==> src/rtl/guess_commit_ctrl_pkg.sv <==
// Shared types and board geometry for committing one guess to board RAM.
package guess_commit_ctrl_pkg;

    localparam int unsigned max_pins_count   = 20;
    localparam int unsigned max_guesses      = 99;
    localparam int unsigned PIN_COLOR_W      = 5;
    localparam int unsigned PIN_POS_W        = 5;
    localparam int unsigned board_addr_w     = 12;
    localparam int unsigned ram_hints_offset = 1980;

    typedef enum logic [2:0] {
        ST_IDLE,
        ST_GREEN,
        ST_YELLOW,
        ST_HINT_G,
        ST_HINT_Y,
        ST_DONE
    } GUESS_COMMIT_STATE;

    typedef enum logic [1:0] {
        SCAN_HOLD,
        SCAN_GREEN,
        SCAN_YELLOW
    } scan_phase_t;

endpackage

==> src/rtl/pin_match_scan.sv <==
// Pin-by-pin green/yellow scan: owns the i/j counters, analyzed masks and hint counters.
module pin_match_scan
    import guess_commit_ctrl_pkg::*;
#(
    parameter int unsigned PINS_MAX = max_pins_count,
    parameter int unsigned COLOR_W  = PIN_COLOR_W,
    parameter int unsigned POS_W    = PIN_POS_W
) (
    input  logic                        clk,
    input  logic                        reset,
    input  logic                        clear,
    input  scan_phase_t                 phase,
    input  logic                        step,
    input  logic [POS_W-1:0]            n,
    input  logic [PINS_MAX*COLOR_W-1:0] guess,
    input  logic [PINS_MAX*COLOR_W-1:0] secret,
    output logic [POS_W-1:0]            pin_idx,
    output logic [COLOR_W-1:0]          cur_pin_c,
    output logic [POS_W-1:0]            green,
    output logic [POS_W-1:0]            yellow,
    output logic                        last_c
);

    logic [COLOR_W-1:0]  g_arr [PINS_MAX];
    logic [COLOR_W-1:0]  s_arr [PINS_MAX];
    logic [POS_W-1:0]    j_idx;
    logic [PINS_MAX-1:0] analyzed_guess;
    logic [PINS_MAX-1:0] analyzed_secret;
    logic [POS_W-1:0]    last_n;
    logic                i_adv;
    logic                j_adv;
    logic                grn_hit;
    logic                yel_hit;

    always_comb begin
        for (int k = 0; k < int'(PINS_MAX); k++) begin
            g_arr[k] = guess[k*COLOR_W +: COLOR_W];
            s_arr[k] = secret[k*COLOR_W +: COLOR_W];
        end
    end

    assign last_n    = n - POS_W'(1);
    assign cur_pin_c = g_arr[pin_idx];

    // One comparison per step; j only walks while guess pin i is still unresolved.
    always_comb begin
        i_adv   = 1'b0;
        j_adv   = 1'b0;
        grn_hit = 1'b0;
        yel_hit = 1'b0;
        case (phase)
            SCAN_GREEN: begin
                i_adv   = step;
                grn_hit = step && (g_arr[pin_idx] == s_arr[pin_idx]);
            end
            SCAN_YELLOW: begin
                if (step) begin
                    if (analyzed_guess[pin_idx]) begin
                        i_adv = 1'b1;
                    end else if ((g_arr[pin_idx] == s_arr[j_idx]) && !analyzed_secret[j_idx]) begin
                        yel_hit = 1'b1;
                        i_adv   = 1'b1;
                    end else if (j_idx == last_n) begin
                        i_adv = 1'b1;
                    end else begin
                        j_adv = 1'b1;
                    end
                end
            end
            default: ;
        endcase
        last_c = i_adv && (pin_idx == last_n);
    end

    always_ff @(posedge clk or posedge reset) begin
        if (reset) begin
            pin_idx         <= '0;
            j_idx           <= '0;
            green           <= '0;
            yellow          <= '0;
            analyzed_guess  <= '0;
            analyzed_secret <= '0;
        end else if (clear) begin
            pin_idx         <= '0;
            j_idx           <= '0;
            green           <= '0;
            yellow          <= '0;
            analyzed_guess  <= '0;
            analyzed_secret <= '0;
        end else begin
            if (i_adv) begin
                pin_idx <= last_c ? '0 : pin_idx + POS_W'(1);
                j_idx   <= '0;
            end else if (j_adv) begin
                j_idx <= j_idx + POS_W'(1);
            end
            if (grn_hit) begin
                analyzed_guess[pin_idx]  <= 1'b1;
                analyzed_secret[pin_idx] <= 1'b1;
                green                    <= green + POS_W'(1);
            end
            if (yel_hit) begin
                analyzed_secret[j_idx] <= 1'b1;
                yellow                 <= yellow + POS_W'(1);
            end
        end
    end

endmodule

==> src/rtl/guess_commit_ctrl.sv <==
// Commits one guess: writes its pins to board RAM, scores it, then writes both hint counts.
module guess_commit_ctrl
    import guess_commit_ctrl_pkg::*;
#(
    parameter int unsigned PINS_MAX     = max_pins_count,
    parameter int unsigned GUESSES_MAX  = max_guesses,
    parameter int unsigned COLOR_W      = PIN_COLOR_W,
    parameter int unsigned POS_W        = PIN_POS_W,
    parameter int unsigned ADDR_W       = board_addr_w,
    parameter int unsigned HINTS_OFFSET = ram_hints_offset
) (
    input  logic                        clk,
    input  logic                        reset,
    input  logic                        start,
    input  logic [POS_W-1:0]            pins_count,
    input  logic [7:0]                  guess_idx,
    input  logic [PINS_MAX*COLOR_W-1:0] guess,
    input  logic [PINS_MAX*COLOR_W-1:0] secret,
    output logic                        busy,
    output logic                        done,
    output logic                        err,
    output logic [POS_W-1:0]            green,
    output logic [POS_W-1:0]            yellow,
    output logic                        solved,
    output logic                        ram_we,
    output logic [ADDR_W-1:0]           ram_addr,
    output logic [COLOR_W-1:0]          ram_wdata
);

    GUESS_COMMIT_STATE           state;
    GUESS_COMMIT_STATE           state_next;
    logic [PINS_MAX*COLOR_W-1:0] guess_q;
    logic [PINS_MAX*COLOR_W-1:0] secret_q;
    logic [POS_W-1:0]            n_q;
    logic [7:0]                  idx_q;
    logic                        start_ok_c;
    logic                        accept_c;
    scan_phase_t                 scan_phase;
    logic                        scan_step;
    logic                        scan_last_c;
    logic [POS_W-1:0]            scan_i;
    logic [COLOR_W-1:0]          cur_pin_c;
    logic [ADDR_W-1:0]           pin_base_c;
    logic [ADDR_W-1:0]           hint_base_c;

    assign start_ok_c = (pins_count != '0)
                     && (pins_count <= POS_W'(PINS_MAX))
                     && (guess_idx < 8'(GUESSES_MAX));
    assign accept_c   = (state == ST_IDLE) && start && start_ok_c;

    assign pin_base_c  = ADDR_W'(idx_q) * ADDR_W'(PINS_MAX);
    assign hint_base_c = ADDR_W'(HINTS_OFFSET) + (ADDR_W'(idx_q) << 1);

    pin_match_scan #(
        .PINS_MAX (PINS_MAX),
        .COLOR_W  (COLOR_W),
        .POS_W    (POS_W)
    ) u_scan (
        .clk       (clk),
        .reset     (reset),
        .clear     (accept_c),
        .phase     (scan_phase),
        .step      (scan_step),
        .n         (n_q),
        .guess     (guess_q),
        .secret    (secret_q),
        .pin_idx   (scan_i),
        .cur_pin_c (cur_pin_c),
        .green     (green),
        .yellow    (yellow),
        .last_c    (scan_last_c)
    );

    always_ff @(posedge clk or posedge reset) begin
        if (reset) begin
            state <= ST_IDLE;
        end else begin
            state <= state_next;
        end
    end

    // Moore decode of the RAM port and status from state plus scan index.
    always_comb begin
        state_next = state;
        busy       = 1'b0;
        done       = 1'b0;
        ram_we     = 1'b0;
        ram_addr   = '0;
        ram_wdata  = '0;
        scan_phase = SCAN_HOLD;
        scan_step  = 1'b0;
        case (state)
            ST_IDLE: begin
                if (accept_c) state_next = ST_GREEN;
            end
            ST_GREEN: begin
                busy       = 1'b1;
                ram_we     = 1'b1;
                ram_addr   = pin_base_c + ADDR_W'(scan_i);
                ram_wdata  = cur_pin_c;
                scan_phase = SCAN_GREEN;
                scan_step  = 1'b1;
                if (scan_last_c) state_next = ST_YELLOW;
            end
            ST_YELLOW: begin
                busy       = 1'b1;
                scan_phase = SCAN_YELLOW;
                scan_step  = 1'b1;
                if (scan_last_c) state_next = ST_HINT_G;
            end
            ST_HINT_G: begin
                busy       = 1'b1;
                ram_we     = 1'b1;
                ram_addr   = hint_base_c;
                ram_wdata  = COLOR_W'(green);
                state_next = ST_HINT_Y;
            end
            ST_HINT_Y: begin
                busy       = 1'b1;
                ram_we     = 1'b1;
                ram_addr   = hint_base_c + ADDR_W'(1);
                ram_wdata  = COLOR_W'(yellow);
                state_next = ST_DONE;
            end
            ST_DONE: begin
                busy       = 1'b1;
                done       = 1'b1;
                state_next = ST_IDLE;
            end
            default: state_next = ST_IDLE;
        endcase
    end

    // Capture on accept; solved is resolved entering DONE so it is valid during the done pulse.
    always_ff @(posedge clk or posedge reset) begin
        if (reset) begin
            guess_q  <= '0;
            secret_q <= '0;
            n_q      <= '0;
            idx_q    <= '0;
            err      <= 1'b0;
            solved   <= 1'b0;
        end else begin
            err <= (state == ST_IDLE) && start && !start_ok_c;
            if (accept_c) begin
                guess_q  <= guess;
                secret_q <= secret;
                n_q      <= pins_count;
                idx_q    <= guess_idx;
                solved   <= 1'b0;
            end else if (state == ST_HINT_Y) begin
                solved <= (green == n_q);
            end
        end
    end

endmodule

==> config.mk <==
export PLATFORM = asap7
export DESIGN_NAME = guess_commit_ctrl
export DESIGN_NICKNAME = d
export VERILOG_FILES = /design/src/rtl/guess_commit_ctrl_pkg.sv /design/src/rtl/pin_match_scan.sv /design/src/rtl/guess_commit_ctrl.sv
export SDC_FILE = /design/constraint.sdc
export NUM_CORES = 1
export LEC_CHECK = 0
export ABC_CLOCK_PERIOD_IN_PS = 987
export BUFFER_PORTS_ARGS = -buffer_cell BUFx2_ASAP7_75t_R
export CORE_MARGIN = 1
export CORE_UTILIZATION = 30
export CORNER = TC
export DETAILED_ROUTE_END_ITERATION = 16
export PLACE_DENSITY = 0.61
export SKIP_CTS_REPAIR_TIMING = 1
export SYNTH_ARGS = -nofsm -noshare
export SYNTH_HDL_FRONTEND = slang
export SYNTH_SLANG_ARGS = --single-unit
==> constraint.sdc <==
# times in ps, capacitances in fF
create_clock -name clk -period 987 [get_ports clk]
set_input_delay 148.05 -clock clk [delete_from_list [all_inputs] [get_ports clk]]
set_output_delay 148.05 -clock clk [all_outputs]
set_load 2 [all_outputs]
# After elaboration in Yosys (flattened, before gate mapping)

Cells that the tools add are included.

Flip-flop bits (word level): 278
Bits of input ports: 216
Output and inout port bits: 32
Word-level logic and storage cells: 134

$add $sub $neg: 8
$mul: 1
$lt $le $gt $ge: 8
Eq/ne operators: 15
Mux-type cells: 61
Bitwise operators: 5
Reductions and logical operators: 23

Operators with widths:

| cell                  | number |
|---|---|
| $mux 20               | 6 |
| $mux 5                | 16 |
| $bmux 5 s5            | 3 |
| $or 20x20->20         | 3 |
| $pmux 12 s3           | 1 |
| $eq 5x5->1            | 5 |
| $mux 1                | 24 |
| $add 5x1->5 const B   | 4 |
| $pmux 3 s5            | 1 |
| $pmux 5 s3            | 1 |
| $add 11x9->12 const A | 1 |
| $add 12x1->12 const B | 1 |
| $add 12x5->12         | 1 |
| $ge 6x6->1 const B    | 2 |
| $lt 5x6->1 const B    | 2 |
| $not 5->6             | 2 |
| $bmux 1 s5            | 2 |
| $demux 1 s5           | 2 |
| $ge 5x1->1 const B    | 2 |
| $logic_and 1x1->1     | 10 |
| $mul 8x3->10 const B  | 1 |
| $mux 3                | 3 |
| $lt 8x7->1 const B    | 1 |
| $reduce_bool 2->1     | 4 |
| 19 further kinds      | 23 |

# Longest topological paths before layout

Gate-level depths: netlist (run 1).

Word-level depth: 14
Gate-level depth with buffers: 15
Depth with buffers taken out: 14

# By module

From an unflattened synthesis (run 1), not the netlist that was laid out.

Cells, all modules: 2107
Area total of the unflattened synthesis: 265.925 um2

Modules (own cells, without submodules):

| module            | instances | cells each | area each (um2) | seq. area each (um2) |
|---|---|---|---|---|
| guess_commit_ctrl | 1         | 1111       | 157.143         | 82.639 |
| pin_match_scan    | 1         | 996        | 108.781         | 22.745 |

# Worst setup path before layout (run 1)

No wires, ideal clock.

Path type: register -> output
From: reg idx_q[1]
To: out ram_addr[11]
Data arrival time: 489.2 ps
Data required time: 839.0 ps
Path slack: 349.7 ps
Stages on the path, launching flop included: 16
Buffers on the path: 1
Path through: DFFASRHQNx1 > BUFx2 > XNOR2x2 > OR2x2 > INVx1 > FAx1 > FAx1 > FAx1 > INVx1 > FAx1 > OR5x1 > AND2x2 > AND3x1 > AO21x1 > OR4x1 > AO21x1

Word-level cells in the longest chain between the ends: 3
Elaborated cells between the ends (all ways): 5
Classes of those cells: add/sub: 3; mul: 1; mux: 1

Ends and longest elaborated chain:

| what                                                  | line                                              | text |
|---|---|---|
| start: declaration                                    | guess_commit_ctrl.sv:35                           | `logic [7:0] idx_q;` |
| start signal: assignment                              | guess_commit_ctrl.sv:149                          | `idx_q <= guess_idx;` |
| $mul 8x3->10 / $add 11x9->12 (equally long branches)  | guess_commit_ctrl.sv:51, guess_commit_ctrl.sv:52  |  |
| $add 12x5->12 / $add 12x1->12 (equally long branches) | guess_commit_ctrl.sv:99, guess_commit_ctrl.sv:121 |  |
| $pmux 12 s3 *                                         | guess_commit_ctrl.sv:92                           | `case (state)` |
| end: declaration                                      | guess_commit_ctrl.sv:26                           | `output logic [ADDR_W-1:0] ram_addr,` |

Mark *: on every way between the ends. The rest lies on a longest branch, timed or not.

# Worst setup path in the final report (run 1)

Ends and elaborated chain as after synthesis.

==> impl_metrics.tcl, run 1 <==
set metrics [dict create \
    outcome "complete, but fails checks" \
    violations "slew limit" \
    cts_tree "done" \
    cts_max_path_buffers 3 \
    clock.fmax_mhz 1270 \
    tns_ps 0 \
    portBuffers 247 \
    nets 2489 \
    grt_pass1_vias 17300 \
    final-hold-violation-count 0 \
    power_leakage_nw 206 \
    grt_pass1_wl_um 10500 \
    nFillCells 3997 \
    critPathLaunchType "register" \
    htree_levels 1 \
    final_cell_mix "DFFASRHQNx1, TIEHIx1, OA21x2" \
    timing.final.max_slew_violations 32 \
    gp_congestion 0.605 \
    netlist_area_um2 255 \
    max-cap-violations 0 \
    synthArstFlopShare 1.00 \
    drt_iter0_drc 617 \
    route.vias.total 19600 \
    grt_setup_unrepaired "false" \
    ys_seq_area_frac 0.414 \
    finalSetupViolCount 0 \
    peakVddDrop_v 0.00195 \
    synth_area_per_cell_um2 0.137 \
    core_um2 839 \
    hpwl_um 5120 \
    whs_ps 65.2 \
    finalNonFillerCells 2547 \
    skew_ps 10.8 \
    worstMarginPinSlew_ps 345 \
    power.density_nw_per_um2 7080 \
    cts_root_buffer "BUFx8" \
    diodes 0 \
    yosys_most_used_dff "DFFASRHQNx1" \
    drt_wl_total_um 7200 \
    viasPerCell 7.69 \
    placed_cells 2516 \
    grt_overflow 0 \
    die_area_um2 969 \
    die_h_um 31.1 \
    clk_latency_ps 91 \
    initial_utilization 0.303 \
    cp_data_required_time_ps 839 \
    dr.pass1.iters 5 \
    netlist_instances 1863 \
    wire_per_inst_um 2.82 \
    numCtsBuffers 17 \
    track_usage 0.0863 \
    clock-sinks 278 \
    relSlewSlack -0.0773 \
    fin_crit_sh 0.801 \
    postRouteAntennaNets 0 \
    crit_type "register to primary output" \
    area_growth_pct 13.4 \
    io_pins 248 \
    end_kind "primary output" \
    die_w_um 31.1 \
    ys.warnings.count 1 \
    synth_cell_type_count 39 \
    hold_class "register to register" \
    fin_crit_ps 790 \
    grt_max_degree 190 \
    drc 0 \
    worstPathArrival_ps 642 \
    rows 107 \
    clkTransAtPathRegs_ps 17 \
    cp_max_fo 10 \
    layout-drive-gt1-share 0.376 \
    yosys_register_bits 278 \
]
-- final timing paths --
path,startpoint,to,slack (ps),depth (start not counted)
worst max-delay path,idx_q[1],ram_addr[11],197,15
max in group asynchronous,reset,secret_q[85],696,3
worst min register to register,secret_q[0],secret_q[0],65,1
min in group asynchronous,reset,guess_q[85],88,2
worst min-delay path,secret_q[0],secret_q[0],65,1
worst max register to register,u_scan.pin_idx[1],u_scan.analyzed_secret[0],253,13
-- report_power, final --
group | internal (W) | leakage, nW | switching [W]
registers | 0.000522 | 49.5 | 0.000123
logic | 0.000605 | 147 | 0.000545
clock network | 0.000126 | 9.55 | 0.000123
-- kinds of logic after synthesis --
group / synth area share
AO/OA/AOI/OAI: 0.286
AND/OR/NAND/NOR: 0.183
buffers and inverters: 0.0826
flip-flops: 0.414
XOR/XNOR: 0.0302
adder cells (fa/ha/maj): 0.00372
other: 0.000172
-- layer usage --
metal	global-route usage	wire [um]	up-vias
M5	0.0178	226	2
M1	-	-	6898
M2	0.207	2810	11200
M7	0	0	-
M4	0.0217	682	196
M3	0.174	3470	1258
M6	0	1	0
-- synthesized netlist by cell type, drive strengths merged (4+ instances only) --
| master | instances | share of area |
|---|---|---|
| AOI21 | 11 | 0.0050 |
| DFFASRHQN | 278 | 0.41 |
| OA211 | 150 | 0.069 |
| OR5 | 5 | 0.0023 |
| BUF | 156 | 0.052 |
| OA21 | 275 | 0.11 |
| XOR2 | 8 | 0.0050 |
| OAI21 | 20 | 0.0092 |
| XNOR2 | 40 | 0.025 |
| OR2 | 18 | 0.0062 |
| INV | 178 | 0.031 |
| AOI211 | 8 | 0.0055 |
| FA | 4 | 0.0032 |
| OR3 | 38 | 0.013 |
| AO21 | 169 | 0.058 |
| AO32 | 20 | 0.0092 |
| AND3 | 40 | 0.014 |
| AND4 | 36 | 0.014 |
| NOR2 | 46 | 0.016 |
| OA31 | 16 | 0.014 |
| AND2 | 46 | 0.016 |
| AO221 | 6 | 0.0034 |
| OR4 | 11 | 0.0044 |
| NAND2 | 270 | 0.093 |
-- sequential cells by signal, indices dropped and copies added (netlist names) --
register                cells
err                         1
idx_q                       8
u_scan.j_idx                5
n_q                         5
guess_q                   100
u_scan.analyzed_guess      20
u_scan.yellow               5
solved                      1
state                       3
u_scan.pin_idx              5
u_scan.green                5
secret_q                  100
u_scan.analyzed_secret     20
-- critical path, cell delays in order, from the launching register on --
cell and delay, ps:
DFFASRHQNx1 93, XNOR2x2 51, OR2x2 24, INVx1 12
FAx1 24, FAx1 35, FAx1 26, INVx1 19
FAx1 63, OR5x1 58, AND2x2 29, AND3x1 18
AO21x1 23, OR4x1 34, AO21x1 21, BUFx2 22
-- final cells by class --
cell class | count | area [um2] | share of cell area
Clock inverter | 6 | 0.525 | 0.00182
Clock buffer | 23 | 5.82 | 0.0202
Sequential cell | 278 | 105 | 0.365
Tie cell | 278 | 12.2 | 0.0421
Inverter | 178 | 7.90 | 0.0274
Tap cell | 268 | 7.81 | 0.0271
Timing Repair Buffer | 266 | 21.0 | 0.0726
Multi-Input combinational cell | 1250 | 128 | 0.444
-- metrics by stage --
step           setup WS, ps  power (W)   util  instance area, um2
2_1_floorplan          70.3    0.00163      -                 267
5_1_grt                 177    0.00211  0.344                 289
3_3_place_gp            305    0.00178  0.335                 281
3_5_place_dp            294    0.00179  0.335                 281
6_report                197    0.00204  0.344                 289
4_1_cts                 191    0.00203  0.343                 288
(Power assumes the default switching activity.)
==> run 2, diff against run 1 <==
--- a/config.mk
+++ b/config.mk
@@ -5,7 +5,7 @@
 export SDC_FILE = /design/constraint.sdc
 export NUM_CORES = 1
 export LEC_CHECK = 0
-export ABC_CLOCK_PERIOD_IN_PS = 987
+export ABC_CLOCK_PERIOD_IN_PS = 815
 export BUFFER_PORTS_ARGS = -buffer_cell BUFx2_ASAP7_75t_R
 export CORE_MARGIN = 1
 export CORE_UTILIZATION = 30
==> constraint.sdc (replaced) <==
# times in ps, capacitances in fF
create_clock -name clk -period 815 [get_ports clk]
set_input_delay 122.25 -clock clk [delete_from_list [all_inputs] [get_ports clk]]
set_output_delay 122.25 -clock clk [all_outputs]
set_load 2 [all_outputs]
==> run 2 against run 1 <==
  * The flow now finishes without violations
  * Count of clock-buffer cells in the layout up 2
  * Sequential power increased by 21%
  * Wire length up 1.4%
  * Clock skew is 0.67 ps higher
  * Register-to-register slack lost 86 ps
  * Clock power grew 31%
  * Combinational power increased by 21%
  * Via count about the same
  * Global-route usage grew 0.19 points
  * Final cell count increased by 0.12%
  * Setup slack lost 140 ps
==> impl_metrics.tcl, run 2 (synthesis results as in run 1) <==
set metrics [dict create \
    place_ws_ps 151 \
    rows 107 \
    whs_ps 45.8 \
    cp_data_required_time_ps 693 \
    finalSetupViolCount 0 \
    grt_setup_unrepaired "false" \
    track_usage 0.0881 \
    final-hold-violation-count 0 \
    clock.fmax_mhz 1310 \
    route.vias.total 19600 \
    cts_root_buffer "BUFx8" \
    end_kind "primary output" \
    skew_ps 11.4 \
    die_area_um2 969 \
    worstPathArrival_ps 639 \
    timing.final.max_slew_violations 0 \
    outcome "completed" \
    drt_iter0_drc 528 \
    fin_crit_sh 0.934 \
    io_pins 248 \
    portBuffers 247 \
    htree_levels 1 \
    cp_max_fo 10 \
    viasPerCell 7.68 \
    drt_wl_total_um 7300 \
    peakVddDrop_v 0.00250 \
    tns_ps 0 \
    grt_max_degree 179 \
    drc 0 \
    total_power_w 0.00250 \
    critPathLaunchType "register" \
    final_cell_mix "DFFASRHQNx1, TIEHIx1, OA21x2" \
    gp_congestion 0.593 \
    power.density_nw_per_um2 8600 \
    grt_pass1_vias 17400 \
    worstMarginPinSlew_ps 310 \
    comb_power_share 0.557 \
    wire_per_inst_um 2.86 \
    cts_tree "done" \
    grt_pass1_wl_um 10600 \
    crit_type "register to primary output" \
    die_w_um 31.1 \
    max-cap-violations 0 \
    hold_class "input port to async pin" \
    clkPwrFrac 0.131 \
    worst_slack_ps 54.1 \
    clk_latency_ps 94 \
    p_int_w 0.00153 \
    p_sw_w 0.000961 \
    relSlewSlack 0.0313 \
    cts_max_path_buffers 3 \
    area_growth_pct 13.9 \
    diodes 0 \
    clock-sinks 278 \
    initial_utilization 0.303 \
    dr.pass1.iters 4 \
    power_leakage_nw 208 \
    grt_overflow 0 \
    power_frac_seq 0.313 \
    layout-drive-gt1-share 0.377 \
    swShare 0.385 \
    core_um2 839 \
    postRouteAntennaNets 0 \
    nets 2492 \
    die_h_um 31.1 \
    clkTransAtPathRegs_ps 17 \
    hpwl_um 5130 \
    fin_crit_ps 761 \
    largestRegisters "guess_q x100, secret_q x100" \
    numCtsBuffers 18 \
]
-- run 2: changes by cell type in the layout (fill, tap and decap cells not counted), moves of 2 or more --
cell	before	now
BUFx2	250	248
INVx3	4	2
INVx4	2	0
BUFx8	4	6
BUFx6f	4	6
-- run 2: worst paths after layout --
path | start | endpoint | slack (ps) | cells after the start
setup / recovery | idx_q[1] | ram_addr[11] | 54 | 15
hold / removal | reset | idx_q[6] | 46 | 2
setup reg to reg | u_scan.pin_idx[4] | u_scan.analyzed_secret[6] | 167 | 10
hold reg to reg | secret_q[0] | secret_q[0] | 63 | 1
max in group asynchronous | reset | secret_q[86] | 533 | 3
min in group clk | guess[7] | guess_q[7] | 50 | 2
-- run 2: power groups by stage --
stage	Combinational [W]	Clock (W)	Sequential [W]
2_1_floorplan	0.00123	0	0.000750
3_3_place_gp	0.00137	0	0.000786
3_5_place_dp	0.00138	0	0.000788
4_1_cts	0.00138	0.000330	0.000780
5_1_grt	0.00145	0.000341	0.000790
6_report	0.00139	0.000326	0.000780
-- run 2: through the flow --
step           instances  area (um2)  utilization
3_3_place_gp        2518         282        0.336
3_5_place_dp        2518         282        0.336
2_1_floorplan       2140         267            -
6_report            2550         290        0.345
5_1_grt             2550         290        0.345
4_1_cts             2548         289        0.344
-- run 2: layer usage --
layer  vias to the layer above  share of wire  wire length, um  track usage
M5                           2          0.039              281       0.0226
M4                         202           0.10              761       0.0266
M2                       11100           0.38             2760        0.208
M3                        1350           0.48             3490        0.174
M7                           -        0.00014                1            0
M6                           2              0                0            0
M1                        6904              -                -            -
-- run 2: cell type report --
type | instances | area (um2)
fill | 3995 | 549
multi-input combinational | 1250 | 128
sequential | 278 | 105
timing repair buffer | 268 | 21.2
tie | 278 | 12.2
inverter | 178 | 7.96
tap | 268 | 7.81
clock buffer | 25 | 6.55
clock inverter | 5 | 0.744
-- run 2: critical path, stage by stage, from the launching register on --
cell         delay, ps
DFFASRHQNx1         94
XNOR2x2             52
OR2x2               24
INVx1               12
FAx1                23
FAx1                35
FAx1                26
INVx1               19
FAx1                58
OR5x1               57
AND2x2              30
AND3x1              18
AO21x1              22
OR4x1               32
AO21x1              21
BUFx2               22
==> run 3, diff against run 2 <==
--- a/config.mk
+++ b/config.mk
@@ -5,9 +5,8 @@
 export SDC_FILE = /design/constraint.sdc
 export NUM_CORES = 1
 export LEC_CHECK = 0
-export ABC_CLOCK_PERIOD_IN_PS = 815
+export ABC_CLOCK_PERIOD_IN_PS = 710
 export BUFFER_PORTS_ARGS = -buffer_cell BUFx2_ASAP7_75t_R
-export CORE_MARGIN = 1
 export CORE_UTILIZATION = 30
 export CORNER = TC
 export DETAILED_ROUTE_END_ITERATION = 16
==> constraint.sdc (replaced) <==
# times in ps, capacitances in fF
create_clock -name clk -period 710 [get_ports clk]
set_input_delay 106.5 -clock clk [delete_from_list [all_inputs] [get_ports clk]]
set_output_delay 106.5 -clock clk [all_outputs]
set_load 2 [all_outputs]
==> run 3 against run 2 <==
  * The run now ends with slew limit unresolved
  * Sequential power is 14% higher
  * Design area is 0.45% higher
  * Via count is 0.11% lower
  * Utilization is 0.15 points higher
  * Die area stayed put
  * Power is 15% higher
  * Clock skew is 2.2 ps lower
  * Non-clock buffer count is 20 higher
  * Largest power group unchanged
  * Combinational power is 17% higher
  * Worst hold slack worse by 13 ps
  * Register-to-register slack worse by 49 ps
  * Largest cell class unchanged
==> impl_metrics.tcl, run 3 (synthesis results as in run 1) <==
set metrics [dict create \
    outcome "complete, but fails checks" \
    violations "slew limit" \
    hpwl_um 5180 \
    rows 107 \
    io_pins 248 \
    area_growth_pct 14.4 \
    peakVddDrop_v 0.00294 \
    crit_type "register to primary output" \
    track_usage 0.0872 \
    cp_max_fo 4 \
    layout-drive-gt1-share 0.381 \
    relSlewSlack -0.215 \
    worstPathArrival_ps 601 \
    finalSetupViolCount 0 \
    die_h_um 31.1 \
    htree_levels 1 \
    portBuffers 247 \
    drc 0 \
    nets 2511 \
    grt_pass1_vias 17400 \
    route.vias.total 19600 \
    core_um2 839 \
    gp_congestion 0.606 \
    clock.fmax_mhz 1410 \
    postRouteAntennaNets 0 \
    grt_pass1_wl_um 10600 \
    placed_cells 2530 \
    place_area_um2 283 \
    end_kind "primary output" \
    numCtsBuffers 17 \
    grt_max_degree 151 \
    fin_crit_ps 708 \
    drt_wl_total_um 7220 \
    final-hold-violation-count 0 \
    total_power_w 0.00287 \
    clock-sinks 278 \
    fin_crit_sh 0.997 \
    clkTransAtPathRegs_ps 19 \
    power_leakage_nw 211 \
    cp_data_required_time_ps 604 \
    cts_max_path_buffers 3 \
    grt_overflow 0 \
    cts_root_buffer "BUFx8" \
    clk_latency_ps 90 \
    dr.pass1.iters 4 \
    wire_per_inst_um 2.81 \
    hold_class "input port to async pin" \
    cts_tree "done" \
    critPathLaunchType "register" \
    finalNonFillerCells 2567 \
    die_w_um 31.1 \
    final_cell_mix "DFFASRHQNx1, TIEHIx1, OA21x2" \
    grt_setup_unrepaired "true" \
    largestRegisters "guess_q x100, secret_q x100" \
    max-cap-violations 0 \
    power.density_nw_per_um2 9840 \
    initial_utilization 0.303 \
    skew_ps 9.25 \
    diodes 0 \
    drt_iter0_drc 553 \
    timing.final.max_slew_violations 78 \
    final_design_area_no_fill_um2 291 \
    rr_worst_depth 10 \
    viasPerCell 7.62 \
    die_area_um2 969 \
    worstMarginPinSlew_ps 389 \
]
run 3: cell type report:
type                            instances  area [um2]
Fill cell                            3976         548
Sequential cell                       278         105
Tap cell                              268        7.81
Multi-Input combinational cell       1250         128
Clock buffer                           22        5.88
Clock inverter                          5       0.437
Tie cell                              278        12.2
Inverter                              178        7.96
Timing Repair Buffer                  288        23.5
run 3: worst paths after layout:
kind / startpoint / endpoint / slack [ps]
min in group clk: guess[85] / guess_q[85] / 38
setup / recovery: idx_q[2] / ram_addr[11] / 2
hold / removal: reset / guess_q[98] / 33
hold reg to reg: secret_q[0] / secret_q[0] / 65
setup reg to reg: u_scan.pin_idx[0] / u_scan.analyzed_secret[4] / 118
max in group asynchronous: reset / guess_q[23] / 481
run 3: through the flow:
| stage | utilization | hold WS (ps) | TNS [ps] | setup WS (ps) |
|---|---|---|---|---|
| floorplan | - | 58.3 | 0 | 114 |
| global placement | 0.338 | 64.5 | 0 | 82.5 |
| global route | 0.347 | 32.8 | -17.3 | -17.3 |
| CTS | 0.345 | 34.1 | -25.2 | -25.2 |
| finish | 0.347 | 32.8 | 0 | 2.18 |
| detailed placement | 0.338 | 65.2 | 0 | 75.4 |
run 3: critical path, stage by stage, from the launching register on:
cell and delay (ps):
DFFASRHQNx1 75, BUFx6f 29, XOR2x2 29, FAx1 34, FAx1 31, FAx1 29
INVx1 21, FAx1 65, OR5x1 54, AND2x2 29, AND3x1 18, AO21x1 22
OR4x1 32, AO21x1 21, BUFx2 22
run 3: power breakdown:
| group | internal [W] | switching, W | leakage (nW) | total [W] |
|---|---|---|---|---|
| Clock | 0.000177 | 0.000172 | 9.62 | 0.000349 |
| Combinational | 0.000858 | 0.000774 | 152 | 0.00163 |
| Sequential | 0.000726 | 0.000160 | 49.5 | 0.000886 |
run 3: per-layer routing:
metal	wire (um)	GRT usage	part of all wire	vias up
M4	720	0.0229	0.10	182
M3	3480	0.175	0.48	1275
M5	230	0.0180	0.032	0
M6	0	0	0	0
M2	2790	0.210	0.39	11200
M1	-	-	-	6940
M7	0	0	0	-
